File: config.mk
export PLATFORM = asap7
export DESIGN_NAME = cpu65_bus_ctrl
export DESIGN_NICKNAME = d
export VERILOG_FILES = /design/src/rtl/cpu65_pkg.sv /design/src/rtl/cpu65_bus_ctrl_irq_sync.sv /design/src/rtl/cpu65_bus_ctrl.sv
export SDC_FILE = /design/constraint.sdc
export NUM_CORES = 1
export LEC_CHECK = 0
export BUFFER_PORTS_ARGS = -buffer_cell BUFx4_ASAP7_75t_R
export CORE_MARGIN = 2
export CORE_UTILIZATION = 48
export CORNER = BC
export DETAILED_ROUTE_END_ITERATION = 12
export PLACE_DENSITY = 0.81
export SLEW_MARGIN = 20
export SYNTH_ARGS = -nofsm -noshare
export SYNTH_HDL_FRONTEND = slang
export SYNTH_HIERARCHICAL = 1
export SYNTH_MINIMUM_KEEP_SIZE = 0
export SYNTH_SLANG_ARGS = --single-unit
File: constraint.sdc
# times in ps, capacitances in fF
create_clock -name i_clk -period 200 [get_ports i_clk]
set_input_delay 10 -clock i_clk [delete_from_list [all_inputs] [get_ports i_clk]]
set_output_delay 10 -clock i_clk [all_outputs]
set_load 10 [all_outputs]
File: src/rtl/cpu65_pkg.sv
// cpu65_pkg: shared vectors, reset-stretcher state type and parameter limits for the 6502 bus controller
package cpu65_pkg;

  // 6502 hardware vector low-byte addresses
  localparam logic [15:0] NMI_VEC_LO = 16'hFFFA;
  localparam logic [15:0] RES_VEC_LO = 16'hFFFC;
  localparam logic [15:0] IRQ_VEC_LO = 16'hFFFE;

  // Legal parameter ranges
  localparam int ADDR_W_MIN       = 1;
  localparam int ADDR_W_MAX       = 16;
  localparam int CLK_DIV_MIN      = 2;
  localparam int CLK_DIV_MAX      = 15;
  localparam int RESET_CYCLES_MIN = 1;
  localparam int RESET_CYCLES_MAX = 255;

  typedef enum logic {RST_HOLD, RST_RUN} rst_state_t;

  function automatic bit params_ok(int addr_w, int clk_div, int reset_cycles);
    return (addr_w >= ADDR_W_MIN) && (addr_w <= ADDR_W_MAX) &&
           (clk_div >= CLK_DIV_MIN) && (clk_div <= CLK_DIV_MAX) &&
           (reset_cycles >= RESET_CYCLES_MIN) && (reset_cycles <= RESET_CYCLES_MAX);
  endfunction

endpackage

File: src/rtl/cpu65_bus_ctrl_irq_sync.sv
// cpu65_irq_sync: 2-flop synchroniser for an active-low async line; EDGE=1 outputs a falling-edge pulse instead of the level
module cpu65_irq_sync #(
  parameter bit EDGE = 1'b0
) (
  input  logic i_clk,
  input  logic i_reset,
  input  logic i_async_n,
  output logic o_out
);

  logic r_s1, r_s2;

  // two-stage metastability filter, cleared to the inactive (high) level
  always_ff @(posedge i_clk)
    if (i_reset) {r_s1, r_s2} <= 2'b11;
    else {r_s2, r_s1} <= {r_s1, i_async_n};

  if (EDGE) begin : g_edge
    logic r_s3;
    // delayed copy of the synchronised level for falling-edge detection
    always_ff @(posedge i_clk)
      r_s3 <= i_reset ? 1'b1 : r_s2;
    assign o_out = r_s3 & ~r_s2;
  end else begin : g_level
    assign o_out = r_s2;
  end

endmodule

File: src/rtl/cpu65_bus_ctrl.sv
// cpu65_bus_ctrl: 6502 core to system bus bridge with clock-enable divider, RDY, NMI/IRQ sync and core reset stretcher.
// Optional macro CPU65_BUS_STATS_EN adds o_cycle_cnt / o_stall_cnt performance counters.
module cpu65_bus_ctrl
  import cpu65_pkg::*;
#(
  parameter int ADDR_W       = 13,
  parameter int CLK_DIV      = 3,
  parameter int RESET_CYCLES = 8
) (
  input  logic              i_clk,
  input  logic              i_reset,
  input  logic [15:0]       i_core_ab,
  input  logic [7:0]        i_core_do,
  input  logic              i_core_we,
  output logic [7:0]        o_core_di,
  output logic              o_core_clk_en,
  output logic              o_core_rdy,
  output logic              o_core_nmi,
  output logic              o_core_irq,
  output logic              o_core_reset,
  output logic [ADDR_W-1:0] o_bus_addr,
  output logic [7:0]        o_bus_dout,
  input  logic [7:0]        i_bus_din,
  output logic              o_bus_we,
  output logic              o_bus_re,
  input  logic              i_rdy_req,
  input  logic              i_nmi_n,
  input  logic              i_irq_n,
  output logic              o_stall
`ifdef CPU65_BUS_STATS_EN
  ,
  output logic [31:0]       o_cycle_cnt,
  output logic [31:0]       o_stall_cnt
`endif
);

  localparam logic [3:0] PH_LAST  = 4'(CLK_DIV - 1);
  localparam logic [3:0] PH_LOAD  = 4'(CLK_DIV - 2);
  localparam logic [7:0] RST_LAST = 8'(RESET_CYCLES - 1);

  if (!params_ok(ADDR_W, CLK_DIV, RESET_CYCLES)) begin : g_param_err
    $error("cpu65_bus_ctrl: ADDR_W, CLK_DIV or RESET_CYCLES out of range");
  end

  logic [3:0] r_ph;
  logic [7:0] r_core_di;
  logic       r_rdy_q;
  rst_state_t r_state;
  logic [7:0] r_rst_cnt;
  logic       r_nmi_pend;
  logic       w_ce;
  logic       w_nmi_fall;
  logic       w_irq_s;
  logic       w_vec_fetch;

  cpu65_irq_sync #(.EDGE(1'b1)) u_nmi_sync (
    .i_clk    (i_clk),
    .i_reset  (i_reset),
    .i_async_n(i_nmi_n),
    .o_out    (w_nmi_fall)
  );

  cpu65_irq_sync #(.EDGE(1'b0)) u_irq_sync (
    .i_clk    (i_clk),
    .i_reset  (i_reset),
    .i_async_n(i_irq_n),
    .o_out    (w_irq_s)
  );

  assign w_ce          = (r_ph == PH_LAST);
  assign o_core_clk_en = w_ce;
  assign o_core_reset  = (r_state == RST_HOLD);
  // RDY only halts reads; a write cycle always completes
  assign o_core_rdy    = ~(r_rdy_q & ~i_core_we);
  assign o_stall       = ~o_core_rdy;
  assign o_core_di     = r_core_di;
  assign o_core_nmi    = r_nmi_pend;
  assign o_core_irq    = ~w_irq_s;
  assign o_bus_addr    = i_core_ab[ADDR_W-1:0];
  assign o_bus_dout    = i_core_do;
  assign o_bus_we      = w_ce & i_core_we & ~o_core_reset;
  assign o_bus_re      = w_ce & ~i_core_we & ~o_core_reset;
  assign w_vec_fetch   = w_ce & (i_core_ab == NMI_VEC_LO) & ~i_core_we & o_core_rdy;

  // phase counter: core_clk_en fires on the last phase of each CPU cycle
  always_ff @(posedge i_clk)
    r_ph <= (i_reset || w_ce) ? 4'd0 : r_ph + 4'd1;

  // capture read data one clk before the core's enable edge
  always_ff @(posedge i_clk)
    if (i_reset) r_core_di <= 8'h00;
    else if (r_ph == PH_LOAD) r_core_di <= i_bus_din;

  // halt request register
  always_ff @(posedge i_clk)
    r_rdy_q <= i_reset ? 1'b0 : i_rdy_req;

  // reset stretcher: hold core in reset for RESET_CYCLES CPU cycles
  always_ff @(posedge i_clk)
    if (i_reset) begin
      r_state   <= RST_HOLD;
      r_rst_cnt <= 8'd0;
    end else if (r_state == RST_HOLD && w_ce) begin
      if (r_rst_cnt == RST_LAST) r_state <= RST_RUN;
      else r_rst_cnt <= r_rst_cnt + 8'd1;
    end

  // NMI latch: edge sets (wins over clear), vector fetch clears, edges during core reset dropped
  always_ff @(posedge i_clk)
    if (i_reset) r_nmi_pend <= 1'b0;
    else if (w_nmi_fall && !o_core_reset) r_nmi_pend <= 1'b1;
    else if (w_vec_fetch) r_nmi_pend <= 1'b0;

`ifdef CPU65_BUS_STATS_EN
  logic [31:0] r_cycle_cnt;
  logic [31:0] r_stall_cnt;

  assign o_cycle_cnt = r_cycle_cnt;
  assign o_stall_cnt = r_stall_cnt;

  // run-time and stall cycle counters, wrapping modulo 2^32
  always_ff @(posedge i_clk)
    if (i_reset) begin
      r_cycle_cnt <= 32'd0;
      r_stall_cnt <= 32'd0;
    end else if (w_ce) begin
      if (!o_core_reset) r_cycle_cnt <= r_cycle_cnt + 32'd1;
      if (!o_core_rdy) r_stall_cnt <= r_stall_cnt + 32'd1;
    end
`endif

endmodule

==> metrics.txt <==
post-route ant nets 0; Nets about 260; setup slack, reg-to-reg 18 ps; Min-Delay Path Class in2reg; Simple-Gate Fraction of Synth Area 0.293; vias in the first global route about 1600; WP depth 5; Reg clk slew, reported paths 33 ps; CP Data Required Time around 190 ps; Max Fanout on Critical Path 4; Worst Setup SP r_ph[3]; status complete, no violations; count of final hold-check violations 0; syn_area_per_cell between 0.1 and 0.15 um2; total power ~0.58 mW; worst path cell trace NAND2x1 -> OR3x2 -> OR3x2 -> INVx2 -> BUFx6f; Final min period ~190 ps; flops & latches, synth 28; DRC 0; DP HPWL 382 um; Period Utilization, post-route 0.974; sequential fraction of the synthesis area 0.396; crit-path max cell delay ~45 ps; die height between 10 and 15 um; compound-gate portion of the synthesized area 0.127; die area between 100 and 150 um2; post-synthesis xor/xnor area fraction 0.0155; GP Congestion 0.524; Fmax achieved around 5100 MHz; first-pass GRT wire length around 740 um; cell mode on critical path OR3x2; CTS sink cnt 28; RSZ-0062 raised after global routing false; register area 8.16 um2; WL/cell approximately 1.8 um; Mapped Cells about 160; ys flop type DFFHQNx1; setup TNS 0 ps; All-Layer GR Usage 0.0520; core outline area ~40 um2; max cap viols 0; post-synthesis adder-cell area fraction 0; Bufs on Longest Clock Path 2; Die W about 11 um; Yosys cell types 31; largest family of logic cells by synthesized area simple AND/OR/NAND/NOR gates; Via Count 1550; crit path to o_bus_re; pwr dens between 20000 and 25000 nW/um2; leakage between 15 and 20 nW; n_diodes 0; YS warnings 34; Net Count, Synth around 200; share of layout cells above drive strength 1 0.534; family with the most delay on the worst path simple AND/OR/NAND/NOR gates; Max VDD drop between 7 and 8 mV; Via-to-Cell Ratio a little under 6; Rows 23; remaining global-route overflow 0; DR iter-0 viols 16; clk root buf BUFx2; slowest CP cell DFFHQNx1; WS Path Type reg2out; actual slew at the worst max-slew pin ~75 ps; Initial DRT Pass Iterations 2; Slew headroom 0.767; CTS tree built; area of the mapped netlist slightly above 20 um2; crit path buf inv count 2; I/O Buffers 58; # IOs 75; Skew-Pair Late Insertion Delay about 38 ps; largest net degree at the start of global routing 17; Initial Utilization 0.513; worst r2r dst r_rst_cnt[7]; CP arrival between 150 and 200 ps; Post-Route WL around 470 um; Post-synth ARST share 0; R2R depth 6; Final setup viols 0; H-Tree Depth 1; CP Launch Type flop; Slew Limit Fails 0; CP Capture Type output port; footprint of the multi-input gates 9.00 um2; worst clock skew around 4.0 ps; reg2reg start r_ph[3]; Layout fillers roughly 200; synthesis-to-finish area growth 35.4%; Num CTS Buffers 3; post-layout util 0.694
==> worst min path at each step <==
stage | slack (ps) | end | cells past startpoint | from
2_1_floorplan | 9 | u_nmi_sync/g_edge.r_s3 | 2 | i_reset
6_report | 2 | r_rst_cnt[0] | 3 | i_reset
5_1_grt | 1 | r_rst_cnt[0] | 3 | i_reset
3_5_place_dp | 20 | o_bus_dout[0] | 0 | i_core_do[0]
3_3_place_gp | 20 | o_bus_dout[0] | 0 | i_core_do[0]
4_1_cts | 1 | r_rst_cnt[0] | 3 | i_reset
==> placed cells by master, fill, tap and decap left out <==
cell | netlist | layout
BUFx4f | 0 | 1
AND2x2 | 7 | 7
INVx4 | 1 | 1
OR3x2 | 1 | 2
NOR2x1 | 2 | 2
XNOR2x2 | 1 | 1
OR2x2 | 5 | 5
OR4x1 | 2 | 2
DFFHQNx1 | 28 | 28
AOI21x1 | 2 | 2
XOR2x2 | 1 | 1
BUFx3 | 3 | 10
OA21x2 | 2 | 2
OA211x2 | 8 | 8
BUFx2 | 23 | 18
AND4x1 | 3 | 3
INVx1 | 22 | 21
AND5x2 | 1 | 1
AO21x1 | 1 | 1
AOI211x1 | 1 | 1
INVx8 | 1 | 1
OR5x1 | 2 | 2
OAI21x1 | 3 | 3
NOR3x1 | 5 | 5
AND5x1 | 3 | 3
NAND2x1 | 14 | 14
BUFx6f | 2 | 1
OA31x2 | 1 | 1
OR3x1 | 9 | 8
AOI221x1 | 2 | 2
BUFx4 | 0 | 56
AND3x1 | 6 | 6
INVx2 | 1 | 2
==> metal layers <==
metal	GRT usage	wire length (um)	vias to the layer above
M5	0.0402	57	4
M6	0.00112	0	0
M4	0.0181	29	63
M1	-	-	635
M2	0.0850	145	764
M7	0	0	-
M3	0.110	239	84
==> synth_stat cells (2+ instances only) <==
| cell | instances | area share |
|---|---|---|
| NOR3x1 | 5 | 0.039 |
| AND2x2 | 7 | 0.030 |
| INVx1 | 22 | 0.047 |
| OA211x2 | 8 | 0.045 |
| OR3x1 | 9 | 0.038 |
| BUFx3 | 3 | 0.013 |
| AND4x1 | 3 | 0.015 |
| OA21x2 | 2 | 0.0099 |
| AOI221x1 | 2 | 0.020 |
| BUFx2 | 23 | 0.081 |
| OR4x1 | 2 | 0.0099 |
| AOI21x1 | 2 | 0.011 |
| OR2x2 | 5 | 0.021 |
| AND3x1 | 6 | 0.025 |
| BUFx6f | 2 | 0.014 |
| OAI21x1 | 3 | 0.017 |
| DFFHQNx1 | 28 | 0.40 |
| NAND2x1 | 14 | 0.059 |
| OR5x1 | 2 | 0.011 |
| NOR2x1 | 2 | 0.0085 |
| AND5x1 | 3 | 0.017 |
==> flip-flops by register name, indices dropped and copies added (netlist names) <==
register,count
r_state,1
r_rst_cnt,8
r_ph,4
u_nmi_sync/g_edge.r_s3,1
u_irq_sync/r_s1,1
u_irq_sync/o_out,1
u_nmi_sync/r_s2,1
u_nmi_sync/r_s1,1
r_rdy_q,1
o_core_nmi,1
o_core_di,8
==> final cells by class <==
type | count | area share
clock buffers | 3 | 0.00783
inverters | 25 | 0.0454
multi-input cells | 82 | 0.322
flip-flops and latches | 28 | 0.292
well taps | 46 | 0.0480
repair buffers | 83 | 0.284
==> through the flow <==
stage / worst slack, ps / hold slack (ps) / instance area [um2] / instances
4_1_cts: 3.15 / 0.987 / 27.7 / 265
3_5_place_dp: 16.6 / 20.2 / 26.1 / 244
2_1_floorplan: 6.77 / 8.87 / 20.6 / 163
5_1_grt: 0.156 / 1.21 / 27.9 / 267
6_report: 5.20 / 1.65 / 27.9 / 267
3_3_place_gp: 20.7 / 20.2 / 26.1 / 244
==> logic make-up (layout without fill, tap and decap cells) <==
kind of cell    Yosys count  after routing
flops                    28             28
simple gates             60             60
buf+inv                  53            111
compound gates           20             20
xor+xnor                  2              2
==> repair_timing <==
item	CTS	global route
pin swaps	1	2
setup endpoints to repair	3	2
gates resized for setup	2	3
hold buffers	15	0
setup buffers	3	2
hold endpoints to repair	20	0
==> tightest hold or removal path: cells and delay by family <==
family          cells  cell delay [ps]
buf+inv             2               32
compound gates      1                9
==> power breakdown <==
part           internal, mW  switching (mW)  leakage [nW]  total [mW]
Combinational         0.106           0.135          13.3       0.241
Clock                0.0207          0.0592         0.130      0.0799
Sequential            0.242          0.0135          4.42       0.255
Total                 0.368           0.208          17.8       0.576
Power figures use the tool's default switching activity.
